==> src/rtl/alu_arbiter.sv <==
// Round-robin arbiter sharing one gen_alu datapath between four requesters.
// Also holds the ripple-carry ALU (gen_alu built from alu_slice bit cells).

module alu_slice (
    input  logic       a,
    input  logic       b,
    input  logic       ci,
    input  logic [1:0] f,
    output logic       s,
    output logic       co
);
    logic w_bSel;

    // f[0] inverts b so that subtract is a + ~b + carry-in of 1
    assign w_bSel = b ^ f[0];
    assign s      = f[1] ? (f[0] ? (a | b) : (a & b)) : (a ^ w_bSel ^ ci);
    assign co     = f[1] ? 1'b0 : ((a & w_bSel) | (ci & (a ^ w_bSel)));
endmodule

module gen_alu #(
    parameter int N = 8
) (
    input  logic [N-1:0] a,
    input  logic [N-1:0] b,
    input  logic [1:0]   f,
    output logic [N-1:0] s,
    output logic         co
);
    logic [N:0] w_c;

    assign w_c[0] = (f == 2'b01);
    assign co     = w_c[N];

    for (genvar i = 0; i < N; i++) begin : g_slice
        alu_slice u_slice (
            .a (a[i]),
            .b (b[i]),
            .ci(w_c[i]),
            .f (f),
            .s (s[i]),
            .co(w_c[i+1])
        );
    end
endmodule

module alu_arbiter #(
    parameter int N = 8
) (
    input  logic           clk,
    input  logic           reset,
    input  logic [3:0]     req,
    input  logic [4*N-1:0] a_bus,
    input  logic [4*N-1:0] b_bus,
    input  logic [7:0]     f_bus,
    output logic [3:0]     gnt,
    output logic [3:0]     done,
    output logic [N-1:0]   result,
    output logic           co,
    output logic           busy,
    output logic [15:0]    op_count
);
    typedef enum logic [1:0] {IDLE, EXEC, DONE} state_t;

    state_t       r_state;
    logic [1:0]   r_ptr;
    logic [1:0]   r_id;
    logic [N-1:0] r_a;
    logic [N-1:0] r_b;
    logic [1:0]   r_f;
    logic [3:0]   r_gnt;
    logic [3:0]   r_done;
    logic [N-1:0] r_result;
    logic         r_co;
    logic         r_busy;
    logic [15:0]  r_opCount;

    logic [1:0]   w_base;
    logic [1:0]   w_idx;
    logic [1:0]   w_win;
    logic         w_any;
    logic [N-1:0] w_aluS;
    logic         w_aluCo;

    gen_alu #(.N(N)) u_alu (
        .a (r_a),
        .b (r_b),
        .f (r_f),
        .s (w_aluS),
        .co(w_aluCo)
    );

    // In DONE the pointer update and the next arbitration share one edge,
    // so arbitrate from the pointer value that is about to be written.
    assign w_base = (r_state == DONE) ? (r_id + 2'd1) : r_ptr;
    assign w_any  = |req;

    always_comb begin
        w_win = w_base;
        w_idx = w_base;
        for (int k = 3; k >= 0; k--) begin
            w_idx = w_base + k[1:0];
            if (req[w_idx]) begin
                w_win = w_idx;
            end
        end
    end

    always_ff @(posedge clk or posedge reset) begin
        if (reset) begin
            r_state   <= IDLE;
            r_ptr     <= 2'd0;
            r_id      <= 2'd0;
            r_a       <= '0;
            r_b       <= '0;
            r_f       <= 2'b00;
            r_gnt     <= 4'b0000;
            r_done    <= 4'b0000;
            r_result  <= '0;
            r_co      <= 1'b0;
            r_busy    <= 1'b0;
            r_opCount <= 16'h0000;
        end else begin
            case (r_state)
                IDLE: begin
                    if (w_any) begin
                        r_a     <= a_bus[w_win*N +: N];
                        r_b     <= b_bus[w_win*N +: N];
                        r_f     <= f_bus[2*w_win +: 2];
                        r_id    <= w_win;
                        r_gnt   <= 4'b0001 << w_win;
                        r_busy  <= 1'b1;
                        r_state <= EXEC;
                    end
                end
                EXEC: begin
                    r_result <= w_aluS;
                    r_co     <= w_aluCo;
                    r_gnt    <= 4'b0000;
                    r_done   <= 4'b0001 << r_id;
                    r_state  <= DONE;
                end
                DONE: begin
                    r_done <= 4'b0000;
                    r_ptr  <= r_id + 2'd1;
                    if (r_opCount != 16'hFFFF) begin
                        r_opCount <= r_opCount + 16'd1;
                    end
                    if (w_any) begin
                        r_a     <= a_bus[w_win*N +: N];
                        r_b     <= b_bus[w_win*N +: N];
                        r_f     <= f_bus[2*w_win +: 2];
                        r_id    <= w_win;
                        r_gnt   <= 4'b0001 << w_win;
                        r_state <= EXEC;
                    end else begin
                        r_busy  <= 1'b0;
                        r_state <= IDLE;
                    end
                end
                default: begin
                    r_state <= IDLE;
                end
            endcase
        end
    end

    assign gnt      = r_gnt;
    assign done     = r_done;
    assign result   = r_result;
    assign co       = r_co;
    assign busy     = r_busy;
    assign op_count = r_opCount;
endmodule

==> config.mk <==
export PLATFORM = ihp-sg13g2
export DESIGN_NAME = alu_arbiter
export DESIGN_NICKNAME = d
export VERILOG_FILES = /design/src/rtl/alu_arbiter.sv
export SDC_FILE = /design/constraint.sdc
export NUM_CORES = 1
export LEC_CHECK = 0
export ABC_AREA = 1
export BUFFER_PORTS_ARGS = -buffer_cell sg13g2_buf_2
export CAP_MARGIN = 20
export CORE_MARGIN = 20
export CORE_UTILIZATION = 40
export DETAILED_ROUTE_END_ITERATION = 8
export SLEW_MARGIN = 20
export SYNTH_ARGS = -nofsm -noshare
export SYNTH_HDL_FRONTEND = slang
export SYNTH_SLANG_ARGS = --single-unit
==> constraint.sdc <==
create_clock -name clk -period 4.2 [get_ports clk]
set_clock_uncertainty 0.15 [all_clocks]
set_input_delay 0.63 -clock clk [delete_from_list [all_inputs] [get_ports clk]]
set_output_delay 0.63 -clock clk [all_outputs]
set_load 0.1 [all_outputs]
==> results.json, run 1 <==
{
  "syn_nets": 580,
  "syn_to_final_growth_pct": 19.4,
  "relSlewSlack_pct": 86.3,
  "grt_pass1_vias": 3941,
  "worst_ep_arrival_time_ns": 2.71,
  "clk_path_buf_depth": 2,
  "synth_top_area_share_pct": 40.9,
  "core-area_mm2": 0.0169,
  "vias": 3660,
  "routabilityCongestion": 0.599,
  "drv_fanout": 1,
  "postCtsSetupBuffers": 0,
  "clk_latency_ns": 0.34,
  "yosys.area.top_type": "dfrbpq_1",
  "die_y_um": 172,
  "crit_required_ns": 4.26,
  "drive_above_1_share_pct": 31.7,
  "cp_max_fo": 8,
  "leakage_nw": 578,
  "dp.cells": 623,
  "antenna_cells": 0,
  "die-area_mm2": 0.0295,
  "netlist_instances": 502,
  "finalHoldViolations": 0,
  "portBuffers": 111,
  "grt_max_degree": 17,
  "grt_use_total_pct": 7.29,
  "max-vdd-ir-drop_uv": 4250,
  "start_kind": "flop",
  "overflow": 0,
  "post_synth.cell_area_avg_um2": 13.8,
  "max-cap-violations": 0,
  "hp-class": "reg -> reg",
  "final_max_slew_viol_count": 0,
  "fin_util_pct": 49.1,
  "grt_pass1_wl_um": 24300,
  "tns_ns": 0,
  "violations": "max-fanout violations",
  "drt-total-wl_um": 15200,
  "clk_pin_slew_ns": 0.03,
  "fin_hold_ws_ns": 0.143,
  "setup_viol": 0,
  "yosys-top-cells-area": "dfrbpq_1 (41%), nand3_1 (7.8%), nand2_1 (7.1%), nor2_1 (4.4%), a21oi_1 (4.3%)",
  "die_x_um": 172,
  "yosysWarnings": 1,
  "root_buffer": "buf_4",
  "worst_pin_slew_ns": 0.343,
  "initial_core_util_pct": 41.1,
  "cts.sinks": 58,
  "numCtsBuffers": 17,
  "dpl.hpwl_um": 12500,
  "antenna_left": 0,
  "rsz0062_at_grt": "no",
  "drt-initial-drc-count": 176,
  "status": "finished with violations",
  "drt-pass1-iter-count": 4,
  "seq_area_frac_synth_pct": 40.9,
  "synth_cell_types": 30,
  "fin_crit_ns": 2.65,
  "wl_per_cell_um": 23.5,
  "rows": 34,
  "worstSetupPathType": "reg -> reg",
  "final_area_mm2": 0.00830,
  "cts_tree": "done",
  "hp-start": "op_count[5]",
  "synth_ff_type": "dfrbpq_1",
  "synth_commonest_cells": "nand2_1 (68), nand3_1 (60), dfrbpq_1 (58)",
  "syn_area_mm2": 0.00695,
  "cts-htree-levels": 4,
  "synthMostInstantiatedCell": "nand2_1",
  "antenna_found_initial": 0,
  "ios": 112,
  "place_area_mm2": 0.00788,
  "r2r_start": "r_state[1]",
  "ctsResizeCount": 0,
  "nets": 720,
  "ys_ff_latch": 58,
  "drc_errors": 0,
  "p_per_area_mw_per_mm2": 421,
  "vias_per_cell": 5.67,
  "final_cells": 646,
  "fmax_ghz": 0.378,
  "fin_crit_sh_pct": 63.1,
  "cp-end-kind": "flop",
  "ctsHoldBuffers": 0,
  "nWellTaps": 0,
  "crit_start": "r_state[1]"
}
-- path summary, 6_finish.rpt --
kind,slack [ns],endpoint,cells past startpoint
max in group asynchronous,2.63,r_b[1],5
min reg2reg,0.14,op_count[5],1
max,1.55,r_b[2],20
min in group asynchronous,0.52,result[5],2
max reg2reg,1.55,r_b[2],20
min,0.14,op_count[5],1
-- stage by stage --
step | power [mW] | setup WS, ns
floorplan | 2.78 | 2.02
global placement | 3.00 | 1.65
detailed placement | 3.05 | 1.53
CTS | 3.52 | 1.56
global route | 3.76 | 1.31
finish | 3.50 | 1.55
-- flip-flops by register name (all words and copies together), names as in the netlist, 2 cells and up --
name and flops:
r_id 2, r_ptr 2, op_count 16, result 8, r_f 2, r_a 8, done 4, gnt 4
r_state 2, r_b 8
-- report_power, final --
part | switching [mW] | internal (mW) | total (mW)
Combinational | 1.29 | 0.596 | 1.89
Clock | 0.163 | 0.291 | 0.454
Sequential | 0.105 | 1.05 | 1.16
Total | 1.56 | 1.94 | 3.50
-- kinds of logic after synthesis --
kind of cell           count (synthesis)  share of synthesized area, %
AND/OR/NAND/NOR                      262                          33.2
AO/OA/AOI/OAI                         82                          12.3
buffers and inverters                 79                          9.21
flip-flops                            58                          40.9
XOR/XNOR                              21                          4.39
-- layout by cell type, fill, tap and decap left out --
cell      netlist  layout
inv_1          51      57
nand3b_1        3       3
nand2b_1        5       5
buf_1           7      33
a21oi_1        33      33
nor3_1          2       2
nor2b_1        24      24
buf_4           4       1
nand2_1        68      68
nand3_1        60      60
nand2b_2        1       1
xnor2_1        20      20
nand4_1         1       1
inv_2           3       3
and3_2          1       1
a21oi_2        16      16
xor2_1          1       1
buf_8           7      16
nand2_2        27      27
o21ai_1        22      22
inv_4           2       2
dfrbpq_1       58      58
nor3_2          1       1
a22oi_1         8       8
nor2b_2         2       2
nor2_1         42      42
nor2_2         24      24
buf_2           5     111
nor4_1          1       1
a21o_1          3       3
-- metal layers --
metal	vias to the layer above	routed length, um	global-route usage, %
Metal5	-	5	0
Metal4	2	216	0.0313
Metal3	66	7300	12.5
Metal2	1643	7650	17.1
Metal1	1949	-	-
-- critical path: stages (launching register included) --
cell and delay (ns):
dfrbpq_1 0.21, inv_2 0.04, nor2_2 0.10, nand2_2 0.07
nand2_2 0.07, buf_1 0.17, nand2_1 0.10, o21ai_1 0.06
inv_1 0.07, nor2_1 0.10, nor2_1 0.06, a21oi_1 0.23
inv_1 0.15, buf_1 0.15, buf_1 0.15, nor2_2 0.20
buf_1 0.24, nand2_1 0.08, nand3_1 0.05, nor2b_1 0.05
nor2_2 0.04
-- area by class of cell --
| type | instances | area (um2) |
|---|---|---|
| Fill cell | 1040 | 8600 |
| Multi-Input combinational cell | 365 | 3470 |
| Sequential cell | 58 | 2840 |
| Timing Repair Buffer | 144 | 1250 |
| Clock buffer | 17 | 392 |
| Inverter | 56 | 321 |
| Clock inverter | 6 | 32.7 |
(Power assumes the default switching activity.)
==> run 2: changes to the inputs <==
- ABC_AREA: 1 -> 0
- clock period: 4.2 -> 2.6 ns (I/O delays scaled with it)
==> run 2 against run 1 <==
  * The flow still finishes with violations (max-fanout violations)
  * Register-to-register slack got worse by 1.1 ns
  * Utilization decreased by 0.85 points
  * Maximum frequency increased by 21%
  * Flip-flop and latch count unchanged
  * Synthesized cell count decreased by 0.60%
  * Power increased by 50%
  * Sequential power increased by 63%
  * Via count increased by 10%
  * Critical endpoint is now r_b[4]
  * Largest power group unchanged
==> results.json, run 2 <==
{
  "p_per_area_mw_per_mm2": 608,
  "yosys.area.top_type": "dfrbpq_1",
  "n_fill_cell": 1077,
  "drt-initial-drc-count": 200,
  "nets": 708,
  "synth_cell_types": 33,
  "max-vdd-ir-drop_uv": 8700,
  "ios": 112,
  "routabilityCongestion": 0.601,
  "final_common_cell": "buf_2",
  "vias": 4038,
  "drv_fanout": 1,
  "power_frac_seq_pct": 36.0,
  "postCtsSetupBuffers": 0,
  "syn_nets": 577,
  "root_buffer": "buf_4",
  "clk_pin_slew_ns": 0.03,
  "cp_max_fo": 7,
  "core-area_mm2": 0.0178,
  "ctsHoldBuffers": 0,
  "fin_crit_sh_pct": 84.5,
  "die_y_um": 175,
  "worst_pin_slew_ns": 0.346,
  "crit_chain": "nand2b_2 > mux2_1 > buf_1 > o21ai_1 > o21ai_1 > a221oi_1 > buf_1 > buf_2 > buf_1 > mux2_1 > a22oi_1 > o21ai_1",
  "antenna_cells": 0,
  "dp_slack_ns": 0.411,
  "nWellTaps": 0,
  "worst_ep_arrival_time_ns": 2.26,
  "overflow": 0,
  "ys_ff_latch": 58,
  "syn_area_mm2": 0.00731,
  "rows": 35,
  "finalHoldViolations": 0,
  "drt-pass1-iter-count": 4,
  "max_stage_delay_ns": 0.22,
  "seq_area_frac_synth_pct": 38.9,
  "clock_power_share_pct": 14.1,
  "dpl.hpwl_um": 13900,
  "wl_per_cell_um": 26.8,
  "leakage_nw": 621,
  "grt_max_degree": 17,
  "wirelength_metal2_um": 8890,
  "drc_errors": 0,
  "hp-class": "in -> reg",
  "worstSetupPathType": "reg -> reg",
  "die-area_mm2": 0.0307,
  "fmax_ghz": 0.455,
  "yosysWarnings": 1,
  "cts.sinks": 58,
  "setup_slack_ns": 0.402,
  "p_int_mw": 3.06,
  "cts_tree": "done",
  "grt_use_total_pct": 7.46,
  "cts-htree-levels": 4,
  "cp-end-kind": "flop",
  "start_kind": "flop",
  "crit_slowest_cell": "buf_1",
  "ctsResizeCount": 0,
  "final_max_slew_viol_count": 0,
  "syn_to_final_growth_pct": 17.9,
  "p_comb_share_pct": 49.9,
  "die_x_um": 175,
  "netlist_instances": 499,
  "clk_path_buf_depth": 2,
  "initial_core_util_pct": 40.9,
  "mostFrequentLayoutCells": "buf_2 (113), o21ai_1 (65), dfrbpq_1 (58), nand2_1 (48), buf_1 (47)",
  "cp_top_family": "buffers and inverters",
  "max-cap-violations": 0,
  "violations": "max-fanout violations",
  "metal3_length_um": 7480,
  "drive_above_1_share_pct": 21.5,
  "synthMostInstantiatedCell": "o21ai_1",
  "status": "finished with violations",
  "largest_reg_flops": 16,
  "total_power_mw": 5.24,
  "synth_ff_type": "dfrbpq_1",
  "synth_commonest_cells": "o21ai_1 (65), dfrbpq_1 (58), nand2_1 (48)",
  "relSlewSlack_pct": 86.2,
  "grt_pass1_wl_um": 26200,
  "drt-total-wl_um": 17000,
  "clk_latency_ns": 0.33,
  "tns_ns": 0,
  "setup_viol": 0,
  "post_synth.cell_area_avg_um2": 14.6,
  "rsz0062_at_grt": "no",
  "routed-wl-metal4_um": 651,
  "crit_required_ns": 2.66,
  "yosys-top-cells-area": "dfrbpq_1 (39%), o21ai_1 (8.1%), mux2_1 (6.2%), a22oi_1 (5.9%), nand2_1 (4.8%)",
  "crit_buf_inv": 4,
  "switchingPower_mw": 2.18,
  "swShare_pct": 41.6,
  "vias_per_cell": 6.37,
  "antenna_left": 0,
  "synth_top_area_share_pct": 38.9,
  "grt_pass1_vias": 4010,
  "antenna_found_initial": 0,
  "fin_hold_ws_ns": 0.118,
  "portBuffers": 111,
  "numCtsBuffers": 17,
  "fin_crit_ns": 2.20
}
## run 2: changes by cell type after synthesis, moves of 20 or more
cell     previous run  this run
a22oi_1             8        40
nand2_1            68        48
buf_1               7        31
nand3_1            60        16
o21ai_1            22        65
nor2_2             24         4
nand2_2            27         0
mux2_1              0        25
inv_1              51        29
## run 2: layout make-up
type	instances	area [um2]	share of cell area, %
clock buffer	17	392	4.55
sequential	58	2840	33.0
inverter	29	158	1.83
clock inverter	6	32.7	0.379
multi-input combinational	364	3820	44.4
timing repair buffer	160	1370	15.9
## run 2: power groups by stage
stage	Sequential (mW)	Combinational, mW	Clock [mW]
finish	1.89	2.61	0.739
global route	1.93	2.84	0.798
CTS	1.89	2.61	0.754
detailed placement	1.90	2.60	0
global placement	1.89	2.53	0
floorplan	2.30	1.72	0
## run 2: routing by layer
metal,track usage (%),part of all wire [%],up-vias
Metal1,-,-,2072
Metal2,19.1,52,1848
Metal3,11.5,44,118
Metal4,0.207,3.8,0
Metal5,0,0,-
## run 2: worst reg2reg max path, stage delays in order, from the launching register on
cell,delay (ns)
dfrbpq_1,0.21
nand2b_2,0.13
mux2_1,0.21
buf_1,0.13
o21ai_1,0.11
o21ai_1,0.07
a221oi_1,0.13
buf_1,0.18
buf_2,0.17
buf_1,0.22
mux2_1,0.21
a22oi_1,0.10
o21ai_1,0.07
## run 2: path summary, 6_finish.rpt
check                                 from   endpoint  slack (ns)  cells after the start
worst min-delay path             b_bus[22]     r_b[6]        0.12                      3
min in group asynchronous            reset     r_a[0]        0.32                      2
max in group asynchronous            reset  result[2]        1.42                      4
worst max-delay path            r_state[0]     r_b[4]        0.40                     12
worst max register to register  r_state[0]     r_b[4]        0.40                     12
worst min register to register   result[2]  result[2]        0.13                      2
## run 2: cell families after synthesis
group                     count (synthesis)  synth area share (%)
AOI/OAI and AO/OA                       154                  21.7
and+or+nand+nor                         154                  18.3
buffers and inverters                    77                  8.79
DFF                                      58                  38.9
xor gates and xnor gates                 31                  6.16
muxes                                    25                  6.21
## run 2: per-stage QoR
stage	instance area [um2]	utilization, %	instances
floorplan	7310	-	499
global placement	8190	45.9	611
detailed placement	8190	45.9	611
CTS	8610	48.3	634
global route	8610	48.3	634
finish	8610	48.3	634
==> run 3: changes to the inputs <==
- clock period: 2.6 -> 2 ns (I/O delays scaled with it)
==> run 3 against run 2 <==
  * Via count rose by 0.84%
  * Cell count rose by 3.2%
  * The flow still finishes with violations (max-fanout violations)
  * Worst setup slack got worse by 0.28 ns
  * Power rose by 32%
  * Critical path depth fell by 2
  * Highest routed layer is now Metal5
  * Clock power rose by 28%
  * Largest power group unchanged
  * First-iteration DRC count rose by 23%
  * Routed wire length fell by 1.3%
  * Combinational power rose by 33%
  * Clock-buffer cell count did not move
==> results.json, run 3 (same netlist as run 2, synthesis figures left out) <==
{
  "cts_tree": "done",
  "start_kind": "flop",
  "die-area_mm2": 0.0307,
  "worst_pin_slew_ns": 0.322,
  "final_max_slew_viol_count": 0,
  "fmax_ghz": 0.532,
  "dpl.hpwl_um": 13700,
  "portBuffers": 111,
  "final_common_cell": "buf_2",
  "reg2reg_to": "r_b[4]",
  "worst_ep_arrival_time_ns": 1.93,
  "hp-start": "b_bus[16]",
  "grt_max_degree": 17,
  "status": "finished with violations",
  "drt-initial-drc-count": 245,
  "initial_core_util_pct": 40.9,
  "fin_crit_sh_pct": 94.0,
  "numCtsBuffers": 17,
  "dp_slack_ns": 0.0396,
  "drt-pass1-iter-count": 4,
  "die_y_um": 175,
  "largest_reg_flops": 16,
  "clk_path_buf_depth": 2,
  "clk_latency_ns": 0.32,
  "overflow": 0,
  "max-vdd-ir-drop_uv": 8050,
  "mostFrequentLayoutCells": "buf_2 (124), o21ai_1 (65), dfrbpq_1 (58), buf_1 (55), nand2_1 (47)",
  "crit_required_ns": 2.05,
  "p_per_area_mw_per_mm2": 784,
  "ctsHoldBuffers": 0,
  "dp.cells": 620,
  "cts.sinks": 58,
  "worstSetupPathType": "reg -> reg",
  "leakage_nw": 615,
  "max-cap-violations": 0,
  "cts-htree-levels": 4,
  "cp-end-kind": "flop",
  "wirelength_metal2_um": 8920,
  "vias": 4072,
  "core-area_mm2": 0.0178,
  "routabilityCongestion": 0.603,
  "finalHoldViolations": 0,
  "ios": 112,
  "routed-wl-metal4_um": 242,
  "drt-total-wl_um": 16800,
  "syn_to_final_growth_pct": 20.4,
  "grt_use_total_pct": 7.33,
  "metal3_length_um": 7620,
  "antenna_cells": 0,
  "drive_above_1_share_pct": 22.8,
  "rows": 35,
  "final_cells": 654,
  "grt_pass1_vias": 4040,
  "hp-class": "in -> reg",
  "vias_per_cell": 6.23,
  "nets": 728,
  "wl_per_cell_um": 25.7,
  "nWellTaps": 0,
  "relSlewSlack_pct": 87.2,
  "die_x_um": 175,
  "setup_viol": 0,
  "cp_max_fo": 8,
  "drc_errors": 0,
  "drv_fanout": 1,
  "fin_crit_ns": 1.88,
  "violations": "max-fanout violations",
  "hold_end": "r_b[0]",
  "antenna_found_initial": 0,
  "worstHoldPathCells": 3,
  "clk_pin_slew_ns": 0.03,
  "setup_slack_ns": 0.120,
  "r2r_cells": 10,
  "rrSetupSlack_ns": 0.12,
  "root_buffer": "buf_4",
  "grt_pass1_wl_um": 26000,
  "r2r_start": "r_state[0]",
  "antenna_left": 0
}
## run 3: report_power, final
part           switching (mW)  internal, mW  total (mW)
clock                   0.336         0.609       0.946
combinational            2.19          1.28        3.46
sequential              0.323          2.17        2.49
## run 3: metal layers
| metal | vias to the layer above | part of all wire, % | global-route usage [%] |
|---|---|---|---|
| Metal1 | 2108 | - | - |
| Metal4 | 2 | 1.4 | 0.0443 |
| Metal2 | 1884 | 53 | 18.2 |
| Metal5 | - | 0.071 | 0 |
| Metal3 | 78 | 45 | 11.9 |
## run 3: layout make-up
type	count	area [um2]
fillers	1062	9050
inverters	29	158
clock buffers	17	392
multi-input cells	364	3830
clock inverters	6	32.7
repair buffers	180	1550
flip-flops and latches	58	2840
## run 3: worst max-delay path, stage by stage (launching register included)
cell and delay, ns:
dfrbpq_1 0.21, nand2b_2 0.15, mux2_1 0.20, buf_1 0.15, nand2_1 0.07, a221oi_1 0.21
nand2_2 0.14, and2_1 0.15, buf_2 0.14, a22oi_1 0.11, o21ai_1 0.07
## run 3: worst max path at each step
stage / start / to / slack, ns / cells after the start
after floorplan: op_count[0] / op_count[12] / 0.22 / 5
after global placement: r_state[0] / r_b[3] / 0.12 / 9
after detailed placement: r_state[0] / r_b[3] / 0.04 / 9
after CTS: r_state[0] / r_b[3] / 0.02 / 9
after global routing: r_state[0] / r_b[5] / -0.009 / 10
final: r_state[0] / r_b[4] / 0.12 / 10
## run 3: per-stage QoR
stage	setup TNS (ns)	hold WS [ns]	power [mW]	instance area [um2]	util (%)
finish	0	0.0316	6.90	8800	49.3
global route	-0.0185	0.0187	7.33	8800	49.3
CTS	0	0.0147	6.87	8710	48.8
detailed placement	0	0.130	5.90	8290	46.4
global placement	0	0.122	5.83	8280	46.4
floorplan	0	0.152	5.24	7310	-
## run 3: what timing repair did
action                                  4_1_cts  5_1_grt
endpoints found under the setup margin        0       17
resized for setup                             0        1
setup buffers                                 0       11
